==> src/rtl/seq_det_frame_ctrl_pkg.sv <==
// Shared types for the "001" frame scheduler: frame FSM states, detector states, defaults.
// Latency: n/a (types and a pure next-state function only).
// Backpressure: n/a.
package seq_det_frame_ctrl_pkg;

  localparam int W_DEF  = 8;
  localparam int CW_DEF = 4;

  typedef enum logic [1:0] {
    IDLE   = 2'd0,
    SHIFT  = 2'd1,
    REPORT = 2'd2
  } frame_state_t;

  typedef enum logic [1:0] {
    S0 = 2'd0,
    S1 = 2'd1,
    S2 = 2'd2
  } det_state_t;

  // Next state of the "001" detector; any 1 returns to S0, zeros walk S0->S1->S2 and stay in S2.
  function automatic det_state_t det_next(input det_state_t s, input logic b);
    det_state_t n;
    case (s)
      S0:      n = b ? S0 : S1;
      S1:      n = b ? S0 : S2;
      S2:      n = b ? S0 : S2;
      default: n = S0;
    endcase
    return n;
  endfunction

endpackage

==> src/rtl/seq_det_frame_ctrl_if.sv <==
// Producer-side word handshake into the frame scheduler (valid/ready plus carry control).
// Latency: n/a (wires only).
// Backpressure: in_ready from the slave gates acceptance of in_data/carry_en.
interface seq_det_frame_ctrl_if
  import seq_det_frame_ctrl_pkg::*;
#(
  parameter int W = W_DEF
);
  logic         in_valid;
  logic [W-1:0] in_data;
  logic         in_ready;
  logic         carry_en;

  modport master (output in_valid, output in_data, output carry_en, input in_ready);
  modport slave  (input in_valid, input in_data, input carry_en, output in_ready);

endinterface

==> src/rtl/seq_det_001_core.sv <==
// Three-state Mealy detector for the bit pattern "001", overlapping matches allowed.
// Latency: det is combinational on inp in the same cycle; state advances on the clock edge.
// Backpressure: none; state only moves when en is high, clr forces S0.
module seq_det_001_core
  import seq_det_frame_ctrl_pkg::*;
(
  input  logic clk,
  input  logic reset,
  input  logic clr,
  input  logic en,
  input  logic inp,
  output logic det
);

  det_state_t state;
  det_state_t state_nxt;

  // Detector state register: reset/clr win over the enabled advance.
  always_ff @(posedge clk) begin
    if (reset || clr) begin
      state <= S0;
    end else if (en) begin
      state <= state_nxt;
    end
  end

  // Next state and Mealy output; a 1 arriving in S2 completes "001".
  always_comb begin
    state_nxt = det_next(state, inp);
    det       = en & inp & (state == S2);
  end

endmodule

==> src/rtl/seq_det_frame_ctrl.sv <==
// Accepts a W-bit word, shifts it MSB-first through the "001" detector and counts hits per frame.
// Latency: W SHIFT cycles after accept, then one REPORT cycle with done; one frame per W+2 cycles.
// Backpressure: in_ready only in IDLE (and not in reset); in_valid is ignored in SHIFT/REPORT.
module seq_det_frame_ctrl
  import seq_det_frame_ctrl_pkg::*;
#(
  parameter int W  = W_DEF,
  parameter int CW = CW_DEF
) (
  input  logic                clk,
  input  logic                reset,
  seq_det_frame_ctrl_if.slave in_bus,
  output logic                bit_out,
  output logic                det_out,
  output logic [CW-1:0]       cnt_out,
  output logic                done
);

  localparam int IW = (W > 1) ? $clog2(W) : 1;

  frame_state_t  state;
  frame_state_t  state_nxt;
  logic [W-1:0]  shreg;
  logic [IW-1:0] idx;
  logic [CW-1:0] count;
  logic [CW-1:0] count_nxt;
  logic          accept;
  logic          shifting;
  logic          last_bit;

  // Frame state register; reset aborts any frame in flight without a report.
  always_ff @(posedge clk) begin
    if (reset) begin
      state <= IDLE;
    end else begin
      state <= state_nxt;
    end
  end

  // Next-state, handshake and per-cycle outputs; the count saturates instead of wrapping.
  always_comb begin
    state_nxt       = state;
    shifting        = (state == SHIFT);
    in_bus.in_ready = (state == IDLE) & ~reset;
    accept          = in_bus.in_valid & in_bus.in_ready;
    last_bit        = shifting && (idx == IW'(W - 1));
    bit_out         = shifting & shreg[W-1];
    done            = (state == REPORT);
    count_nxt       = (det_out && (count != {CW{1'b1}})) ? count + CW'(1) : count;
    case (state)
      IDLE:    if (accept) state_nxt = SHIFT;
      SHIFT:   if (last_bit) state_nxt = REPORT;
      REPORT:  state_nxt = IDLE;
      default: state_nxt = IDLE;
    endcase
  end

  // Shift register, bit index, running count and the reported count.
  always_ff @(posedge clk) begin
    if (reset) begin
      shreg   <= '0;
      idx     <= '0;
      count   <= '0;
      cnt_out <= '0;
    end else if (accept) begin
      shreg   <= in_bus.in_data;
      idx     <= '0;
      count   <= '0;
      cnt_out <= '0;
    end else if (shifting) begin
      shreg <= {shreg[W-2:0], 1'b0};
      idx   <= idx + IW'(1);
      count <= count_nxt;
      if (last_bit) begin
        cnt_out <= count_nxt;
      end
    end
  end

  // Detector keeps its state across frames unless the accepting word asks for a clean start.
  seq_det_001_core u_core (
    .clk   (clk),
    .reset (reset),
    .clr   (accept & ~in_bus.carry_en),
    .en    (shifting),
    .inp   (bit_out),
    .det   (det_out)
  );

endmodule

==> src/flat_wrapper.sv <==
// flat-port wrapper written by rule: the top's interface ports become plain ports
module seq_det_frame_ctrl_flat import seq_det_frame_ctrl_pkg::*;
#(
  parameter int W  = W_DEF,
  parameter int CW = CW_DEF
)
  (clk, reset, bit_out, det_out, cnt_out, done, in_bus_in_valid, in_bus_in_data, in_bus_carry_en, in_bus_in_ready);
  seq_det_frame_ctrl_if #(.W(W)) in_bus_i ();
  input  logic clk;
  input  logic reset;
  output logic bit_out;
  output logic det_out;
  output logic [CW-1:0] cnt_out;
  output logic done;
  input wire logic [$bits(in_bus_i.in_valid)-1:0] in_bus_in_valid;
  input wire logic [$bits(in_bus_i.in_data)-1:0] in_bus_in_data;
  input wire logic [$bits(in_bus_i.carry_en)-1:0] in_bus_carry_en;
  output wire logic [$bits(in_bus_i.in_ready)-1:0] in_bus_in_ready;
  assign in_bus_i.in_valid = in_bus_in_valid;
  assign in_bus_i.in_data = in_bus_in_data;
  assign in_bus_i.carry_en = in_bus_carry_en;
  assign in_bus_in_ready = in_bus_i.in_ready;
  seq_det_frame_ctrl #(.W(W), .CW(CW)) u_core (.clk(clk), .reset(reset), .in_bus(in_bus_i), .bit_out(bit_out), .det_out(det_out), .cnt_out(cnt_out), .done(done));
endmodule
==> config.mk <==
export PLATFORM = ihp-sg13g2
export DESIGN_NAME = seq_det_frame_ctrl_flat
export DESIGN_NICKNAME = d
export VERILOG_FILES = /design/src/rtl/seq_det_frame_ctrl_pkg.sv /design/src/rtl/seq_det_frame_ctrl_if.sv /design/src/rtl/seq_det_001_core.sv /design/src/rtl/seq_det_frame_ctrl.sv /design/src/flat_wrapper.sv
export SDC_FILE = /design/constraint.sdc
export NUM_CORES = 1
export LEC_CHECK = 0
export BUFFER_PORTS_ARGS = -buffer_cell sg13g2_buf_2
export CORE_MARGIN = 20
export CORE_UTILIZATION = 53
export CTS_CLUSTER_DIAMETER = 80
export DETAILED_ROUTE_END_ITERATION = 12
export GPL_TIMING_DRIVEN = 0
export PLACE_DENSITY_LB_ADDON = 0.05
export SETUP_SLACK_MARGIN = 0.2
export SLEW_MARGIN = 20
export SYNTH_ARGS = -nofsm -noshare
export SYNTH_HDL_FRONTEND = slang
export SYNTH_SLANG_ARGS = --single-unit
==> constraint.sdc <==
create_clock -name clk -period 1.21 [get_ports clk]
set_input_delay 0.242 -clock clk [delete_from_list [all_inputs] [get_ports clk]]
set_output_delay 0.242 -clock clk [all_outputs]
set_load 0.02 [all_outputs]
-- Word level (Yosys, flattened, before mapping)
Index checks and enable logic that the tools add are counted.
- $add $sub $neg: 2
- eq/ne operators: 8
- multiplexer cells: 9
- bitwise logic cells: 8
- reductions and logical operators: 10
- operator list (cell ; number):
    $mux 8 ; 2
    $pmux 2 s2 ; 2
    $and 1x1->1 ; 6
    $mux 2 ; 3
    $add 4x1->4 const B ; 1
    $eq 2x1->1 const B ; 2
    $eq 2x2->1 const B ; 2
    $logic_not 2->1 ; 2
    $mux 4 ; 1
    $ne 2x1->1 const B ; 2
    $ne 4x4->1 const B ; 1
    $reduce_and 2->1 ; 2
    $reduce_or 2->1 ; 2
    $add 3x1->3 const B ; 1
    $eq 3x3->1 const B ; 1
    $logic_and 1x1->1 ; 2
    $not 1->1 ; 2
    $reduce_bool 2->1 ; 1
    $logic_or 1x1->1 ; 1
    $mux 1 ; 1
- register bits after elaboration: 23
- output and inout bits: 8
- word-level logic and storage cells: 43

-- Depth between registers and ports, before layout
Gate-level depths: netlist of run 1.
- word-level depth: 6
- depth in mapped cells: 5
- mapped depth without buffers: 4

-- Cells and area by module
Synthesis of run 1 repeated with hierarchy kept, for this count alone.
- cells, all modules: 132
- area, all modules: 2160.9 sq um
- modules (own cells, without submodules) (module ; instances ; cells an instance ; area an instance (sq um) ; seq. area each (sq um)):
    seq_det_frame_ctrl ; 1 ; 118 ; 1950.4 ; 1028.8
    seq_det_001_core ; 1 ; 14 ; 210.5 ; 98.0

-- Worst setup path after synthesis of run 1
No wires, ideal clock.
- path type: register -> register
- start point: register u_core.state[1]
- end point: register u_core.cnt_out[0]
- setup time: 0.128 ns
- arrival: 0.824 ns
- setup slack: 0.258 ns
- stages on the path, launching flop included: 5
- period minus slack after synthesis: 0.952 ns
- path through: dfrbpq_1 nand2b_2 nor3_2 mux2_1 o21ai_1
- cells in the longest elaborated chain, start to end: 6
- RTL lines (item ; RTL line ; text):
    from (decl) ; seq_det_frame_ctrl.sv:21 ; frame_state_t state;
    from (signal assigned) ; seq_det_frame_ctrl.sv:36 ; state <= state_nxt;
    $eq 2x1->1 * ; seq_det_frame_ctrl.sv:43 ; shifting = (state == SHIFT);
    $and 1x1->1 ; seq_det_frame_ctrl.sv:47 ; bit_out = shifting & shreg[W-1];
    $and 1x1->1 * (2 in a row) ; seq_det_001_core.sv:30 ; det = en & inp & (state == S2);
    named net det_out ; flat_wrapper.sv:12 ; output logic det_out;
    $logic_and 1x1->1 * ; seq_det_frame_ctrl.sv:49 ; count_nxt = (det_out && (count != {CW{1'b1}})) ? count + CW'(1) : count;
    $mux 4 * ; seq_det_frame_ctrl.sv:49 ;
    to (signal assigned) ; seq_det_frame_ctrl.sv:75 ; cnt_out <= count_nxt;
    to (decl) ; seq_det_frame_ctrl.sv:15 ; output logic [CW-1:0] cnt_out,
The timed path passes the listed nets; every way through them passes the cells marked *.
A chain may end at the register's enable or synchronous reset.

-- Final worst setup path of run 1
- start point: register u_core.state[1]
- end point: output bit_out
- cells in the longest elaborated chain, start to end: 2
- RTL lines (item ; RTL line ; text):
    $eq 2x1->1 ; seq_det_frame_ctrl.sv:43 ;
    $and 1x1->1 ; seq_det_frame_ctrl.sv:47 ;
    to (decl) ; flat_wrapper.sv:11 ; output logic bit_out;
No other way between the ends.

==> results of run 1 <==
==> layout make-up <==
type,instances,area share
buffer,5,0.0175
timing repair buffer,26,0.105
sequential,23,0.437
tie,23,0.0645
multi-input combinational,86,0.344
clock inverter,1,0.00210
clock buffer,5,0.0175
inverter,6,0.0126
==> worst reg2reg max path, stage delays in order, from the launching register on <==
cell and delay [ns]:
dfrbpq_2 0.20, buf_1 0.11, nor2_1 0.16, nand3_1 0.12
buf_1 0.11, buf_2 0.13, nor2_1 0.07, nor3_1 0.05
==> cell usage in the layout, fill, tap and decap left out <==
master,synthesis,routed
a21o_1,1,1
a21oi_1,8,7
a21oi_2,0,1
a22oi_1,1,1
and2_1,1,1
and3_1,1,1
buf_1,3,5
buf_2,1,26
buf_4,1,3
buf_8,0,2
dfrbpq_1,23,21
dfrbpq_2,0,2
inv_1,6,7
mux2_1,9,9
nand2_1,7,6
nand2_2,0,1
nand2b_2,1,2
nand3_1,10,10
nor2_1,23,22
nor2_2,0,1
nor2b_1,1,1
nor2b_2,1,1
nor3_1,9,9
nor3_2,1,1
nor4_2,1,1
o21ai_1,4,4
or2_1,1,1
or4_1,1,1
tiehi,1,23
xnor2_1,1,1
xor2_1,3,3
==> final timing paths <==
kind                                          end  slack [ns]  cells past startpoint
worst max register to register    u_core.shreg[1]        0.16                      7
worst max-delay path                      bit_out        0.11                      5
worst min-delay path              u_core.shreg[0]        0.21                      3
worst min register to register  u_core.cnt_out[1]        0.30                      2
==> repair_timing <==
| action | CTS | global route |
|---|---|---|
| setup buffers | 3 | 1 |
| endpoints found under the hold margin | 0 | 0 |
| pin swaps | 2 | 2 |
| endpoints found under the setup margin | 14 | 21 |
| gates resized for setup | 13 | 3 |
| hold buffers | 0 | 0 |
| cloned | 0 | 0 |
==> registers in the layout, indices dropped and copies added (netlist names) <==
signal	count
u_core.count	4
u_core.u_core.state	2
u_core.idx	3
u_core.state	2
u_core.shreg	8
u_core.cnt_out	4
==> layer usage <==
layer,track usage,up-vias,part of all wire
Metal1,-,512,-
Metal2,0.132,434,0.56
Metal4,0,0,0.014
Metal3,0.0769,13,0.42
Metal5,0,-,0
==> report_power, final <==
part / internal, uW / switching (uW)
logic: 76.0 / 78.6
clock network: 85.1 / 152
registers: 1060 / 16.7
==> kinds of logic after synthesis <==
group	share of synthesized area
AOI/OAI and AO/OA	0.0635
xor gates and xnor gates	0.0279
buffers and inverters	0.0374
DFF	0.540
muxes	0.0783
other	0.00348
and+or+nand+nor	0.249
==> metrics by stage <==
| step | instance area [sq um] | util | hold WS, ns |
|---|---|---|---|
| CTS | 2570 | 0.727 | 0.202 |
| global placement | 2420 | 0.683 | 0.274 |
| global route | 2590 | 0.732 | 0.189 |
| finish | 2590 | 0.732 | 0.209 |
| floorplan | 2240 | - | 0.278 |
| detailed placement | 2440 | 0.689 | 0.284 |
==> impl_metrics.csv, run 1 <==
group,metric,value,unit
routing,drt-initial-drc-count,83,
routing,routed_via_density,5.48,
die,dieHeight,103,microns
pwr,power.density,569,nW/um^2
worst_setup_path,critical_path_buf_inv_count,3,
final_layout,multi_input_area,891,sq um
routing,drc,0,
final_layout,n_antenna_cell,0,
clocking,clock-sinks,23,
sta,setup_viol,0,
final_layout,fillers,151,
final_layout,areaGrowthSynthToFinish,24.2,%
logic_synthesis,yosysTopAreaCell,"dfrbpq_1",
worst_setup_path,path_delay_family,"buffers and inverters",
logic_synthesis,yosysSeqAreaShare,0.540,
final_layout,regArea,1130,sq um
sta,final.setup.tns,0,ns
die,io_pins,20,
hold_path,holdCritStartpoint,"in_bus_in_data[0]",
run_status,status,"complete, no violations",
pwr,ir_drop,0.0105,V
die,coreArea,3540,sq um
placed_design,dp.final_hpwl,2810,microns
worst_setup_path,cp.required,0.97,ns
clocking,clock_latency,0.20,ns
routing,num_vias,959,
logic_synthesis,syn_inst,121,
sta,worst_slack,0.107,ns
global_route,grt_pass1_wl,5820,microns
sta,fin_crit,1.10,ns
worst_setup_path,crit_type,"reg -> out",
sta,max_freq,907,MHz
worst_setup_path,cp_cell_sequence,"nand2b_2, buf_4, buf_8, nor2_2, buf_8",
routing,dr_wl_metal3,1570,microns
routing,route.metal4.wl,52,microns
die,rows,15,
worst_setup_path,cpMostUsedCell,"buf_8",
worst_setup_path,worstPathMaxFanout,8,
logic_synthesis,yosys-top-cells-count,"dfrbpq_1 (23), nor2_1 (23), nand3_1 (10)",
clocking,cts_tree,"built",
routing,wl_metal2,2090,microns
logic_synthesis,syn_area,2080,sq um
sta,fin_worst_skew,0.0132,ns
sta,drv_fanout,0,
final_layout,nets,188,
global_route,grt_pass1_vias,938,
placed_design,dp_slack,0.0438,ns
clocking,cts_made_buffers,5,
die,die_area,10600,sq um
logic_synthesis,synth.top_cells.by_area,"dfrbpq_1 (54%), nor2_1 (8.0%), mux2_1 (7.8%), nand3_1 (4.4%), nor3_1 (3.9%)",
routing,wl_per_cell,21.2,microns
worst_setup_path,rr_startpoint,"u_core.state[1]",
global_route,antenna_found_initial,0,
pwr,power_leakage,0.0746,uW
sta,slew_viol_final,0,
sta,rsz0062_at_grt,"yes",
clocking,cts.clk_slew.worst_paths,0.07,ns
routing,drt_first_pass_iters,4,
final_layout,drive_above_1_share,0.234,
sta,finalHoldViolations,0,
die,nWellTaps,0,
worst_setup_path,slowest_stage,"dfrbpq_2",
logic_synthesis,yosys_register_bits,23,
worst_setup_path,crit_path_max_incr_delay,0.20,ns
worst_setup_path,endpoint_kind,"output port",
logic_synthesis,avgSynthCellArea,17.2,sq um
worst_setup_path,worstSetupStartpoint,"u_core.state[1]",
placed_design,port_buffers,19,
clocking,clockRootBuffer,"buf_2",
clocking,htreeDepth,2,
sta,tightest_slew,0.191,ns
logic_synthesis,synth_flop_cell,"dfrbpq_1",
clocking,clockBufferDepth,2,
routing,routed_wl,3710,microns
pwr,finalPower,1470,uW
global_route,overflow,0,
die,start_util,0.589,
sta,min_period_over_period,0.911,
final_layout,finalNonFillerCells,175,
global_route,track_usage,0.0504,
sta,relSlewSlack,0.924,
global_route,grt_max_degree,9,
worst_setup_path,critPathArrivalTime,0.86,ns
die,die_w,103,microns
placed_design,dp.cells,165,
run,max_cap_viol_count,0,
worst_setup_path,cp-start-kind,"flop",
logic_synthesis,synth_top_area_frac,0.540,
placed_design,gp_congestion,0.497,
logic_synthesis,yosys_warnings,1,
hold_path,min_path_type,"in -> reg",
routing,antenna_left,0,
logic_synthesis,synth_cell_types,27,
Power figures use the tool's default switching activity.
==> run 2: changes to the inputs <==
--- a/config.mk
+++ b/config.mk
@@ -5,15 +5,17 @@
 export SDC_FILE = /design/constraint.sdc
 export NUM_CORES = 1
 export LEC_CHECK = 0
+export ABC_AREA = 1
 export BUFFER_PORTS_ARGS = -buffer_cell sg13g2_buf_2
-export CORE_MARGIN = 20
-export CORE_UTILIZATION = 53
+export CORE_AREA = 20 20 83 86
 export CTS_CLUSTER_DIAMETER = 80
 export DETAILED_ROUTE_END_ITERATION = 12
+export DIE_AREA = 0 0 103 106
 export GPL_TIMING_DRIVEN = 0
 export PLACE_DENSITY_LB_ADDON = 0.05
-export SETUP_SLACK_MARGIN = 0.2
+export SETUP_SLACK_MARGIN = 0.5
 export SLEW_MARGIN = 20
 export SYNTH_ARGS = -nofsm -noshare
 export SYNTH_HDL_FRONTEND = slang
+export SYNTH_HIERARCHICAL = 1
 export SYNTH_SLANG_ARGS = --single-unit
==> run 2 against run 1 <==
  * The run now ends with setup timing unresolved
  * Clock power is 14% higher
  * Fmax is 16% lower
  * Clock skew is 0.0044 ns lower
  * Critical endpoint is now u_core/count[2]
  * Area after synthesis is 2.7% lower
  * Synthesized cell count is 4.1% higher
  * Power is 2.5% higher
  * Critical path type is now reg -> reg
  * Final area is 19% higher
  * Die area is 3.5% higher
==> impl_metrics.csv, run 2 <==
group,metric,value,unit
run_status,status,"finished, violations left",
run_status,violations,"setup timing",
logic_synthesis,yosys-top-cells-count,"dfrbpq_1 (23), nand2_1 (19), a21oi_1 (16)",
sta,tightest_slew,0.232,ns
sta,fin_crit,1.32,ns
logic_synthesis,syn_inst,126,
sta,finalHoldViolations,0,
final_layout,max_flop_register,"u_core/shreg",
sta,fin_hold_ws,0.231,ns
sta,worst_slack,-0.105,ns
logic_synthesis,synth.top_cells.by_area,"dfrbpq_1 (56%), a21oi_1 (7.2%), nand2_1 (6.8%), a22oi_1 (4.3%), o21ai_1 (4.0%)",
clocking,clockRootBuffer,"buf_2",
logic_synthesis,avgSynthCellArea,16.1,sq um
clocking,htreeDepth,2,
die,start_util,0.537,
sta,setup_viol,8,
logic_synthesis,synth_top_area_frac,0.556,
placed_design,gp_congestion,0.503,
die,die_w,103,microns
global_route,grt_max_degree,9,
logic_synthesis,yosys_warnings,5,
worst_setup_path,critPathArrivalTime,1.40,ns
routing,antenna_left,0,
clocking,cts_tree,"built",
run,max_cap_viol_count,0,
sta,slew_viol_final,0,
worst_setup_path,cp-start-kind,"flop",
sta,min_period_over_period,1.09,
sta,fin_worst_skew,0.00877,ns
global_route,track_usage,0.0497,
final_layout,multi_input_area,913,sq um
logic_synthesis,post-synth-top-count-cell,"dfrbpq_1",
routing,drt_first_pass_iters,4,
logic_synthesis,yosys_register_bits,23,
clocking,cts.clk_slew.worst_paths,0.07,ns
final_layout,largestRegisters,"u_core/shreg: 8 flops, u_core/cnt_out: 4 flops, u_core/count: 4 flops",
routing,num_vias,1095,
logic_synthesis,syn_area,2030,sq um
die,io_pins,20,
final_layout,largest_reg_flops,8,
routing,drt-initial-drc-count,55,
logic_synthesis,yosysSeqAreaShare,0.556,
final_layout,drive_above_1_share,0.442,
worst_setup_path,endpoint_kind,"flop",
final_layout,n_antenna_cell,0,
final_layout,regArea,1140,sq um
final_layout,areaGrowthSynthToFinish,51.3,%
pwr,power.density,492,nW/um^2
die,coreArea,3770,sq um
final_layout,fillers,157,
sta,drv_fanout,0,
worst_setup_path,worstPathMaxFanout,4,
placed_design,dp.final_hpwl,2720,microns
global_route,overflow,0,
die,dieHeight,106,microns
worst_setup_path,crit_type,"reg -> reg",
pwr,ir_drop,0.00520,V
logic_synthesis,synth_cell_types,22,
placed_design,port_buffers,19,
clocking,clock_latency,0.20,ns
final_layout,nets,219,
pwr,power_leakage,0.0674,uW
global_route,antenna_found_initial,0,
sta,final.setup.tns,-0.613,ns
die,rows,16,
logic_synthesis,synth_flop_cell,"dfrbpq_1",
hold_path,min_path_type,"in -> reg",
sta,rsz0062_at_grt,"yes",
logic_synthesis,yosysTopAreaCell,"dfrbpq_1",
clocking,cts_made_buffers,5,
routing,routed_via_density,5.26,
worst_setup_path,cp.required,1.29,ns
sta,relSlewSlack,0.908,
routing,drc,0,
final_layout,final_cell_mix,"buf_2 (25), buf_1 (25), tiehi (23)",
clocking,clockBufferDepth,2,
global_route,grt_pass1_wl,5850,microns
die,nWellTaps,0,
routing,routed_wl,4140,microns
routing,wl_per_cell,19.9,microns
clocking,clock-sinks,23,
die,die_area,10900,sq um
sta,max_freq,760,MHz
global_route,grt_pass1_vias,1036,
placed_design,dp_slack,-0.351,ns
worst_setup_path,ff2ff_setup_slack,-0.11,ns
==> run 2: changes by cell type after synthesis, sizes merged, moves of 7 or more <==
cell   change
a21oi      +8
a22oi      +7
mux2       -9
nand2     +14
nor2       -7
==> run 2: cell type report <==
| type | instances | area share |
|---|---|---|
| Buffer | 3 | 0.0177 |
| Clock buffer | 7 | 0.0195 |
| Clock inverter | 1 | 0.00177 |
| Inverter | 12 | 0.0355 |
| Multi-Input combinational cell | 86 | 0.297 |
| Sequential cell | 23 | 0.371 |
| Tie cell | 23 | 0.0544 |
| Timing Repair Buffer | 53 | 0.203 |
==> run 2: report_power, final <==
part / switching [uW] / total, uW / internal, uW
logic: 89.6 / 174 / 84.7
registers: 13.2 / 1070 / 1050
clock network: 165 / 269 / 104
==> run 2: path summary, 6_finish.rpt <==
path	from	endpoint	depth (start not counted)
max	u_core/state[0]	u_core/count[2]	14
min	in_bus_in_data[0]	u_core/shreg[0]	3
max reg2reg	u_core/state[0]	u_core/count[2]	14
min reg2reg	u_core/shreg[3]	u_core/shreg[3]	2
==> run 2: per-stage QoR <==
step                utilization  instances  area [sq um]  total power (uW)
floorplan                     -        147          2200              1150
global placement          0.627        166          2370              1180
detailed placement        0.637        171          2400              1190
CTS                       0.737        194          2780              1470
global route              0.813        208          3070              1560
finish                    0.813        208          3070              1510
==> run 2: per-layer routing <==
| metal | GRT usage | vias to the layer above | wire length [microns] |
|---|---|---|---|
| Metal2 | 0.134 | 486 | 2370 |
| Metal5 | 0 | - | 10 |
| Metal1 | - | 581 | - |
| Metal3 | 0.0734 | 26 | 1650 |
| Metal4 | 0.000920 | 2 | 113 |
==> run 2: critical path: stages (launching register included) <==
cell	delay, ns
dfrbpq_2	0.21
inv_2	0.03
nor2_2	0.07
buf_8	0.09
buf_1	0.07
inv_2	0.04
nor2b_2	0.08
inv_4	0.04
nor3_2	0.11
nand2_2	0.09
inv_4	0.04
nand3_1	0.12
nand2_1	0.08
nand2_2	0.07
a21oi_1	0.07
==> run 2: timing repair <==
item	4_1_cts	5_1_grt
gates cloned	0	0
hold buffers	0	0
pin swaps	8	11
gates resized for setup	31	34
setup buffers	15	14
endpoints found under the setup margin	31	31
==> run 2: cells by family after synthesis <==
family,synth area share
compound gates,0.155
other cells,0.00716
simple gates,0.217
buf+inv,0.0581
xor+xnor,0.00716
flops,0.556
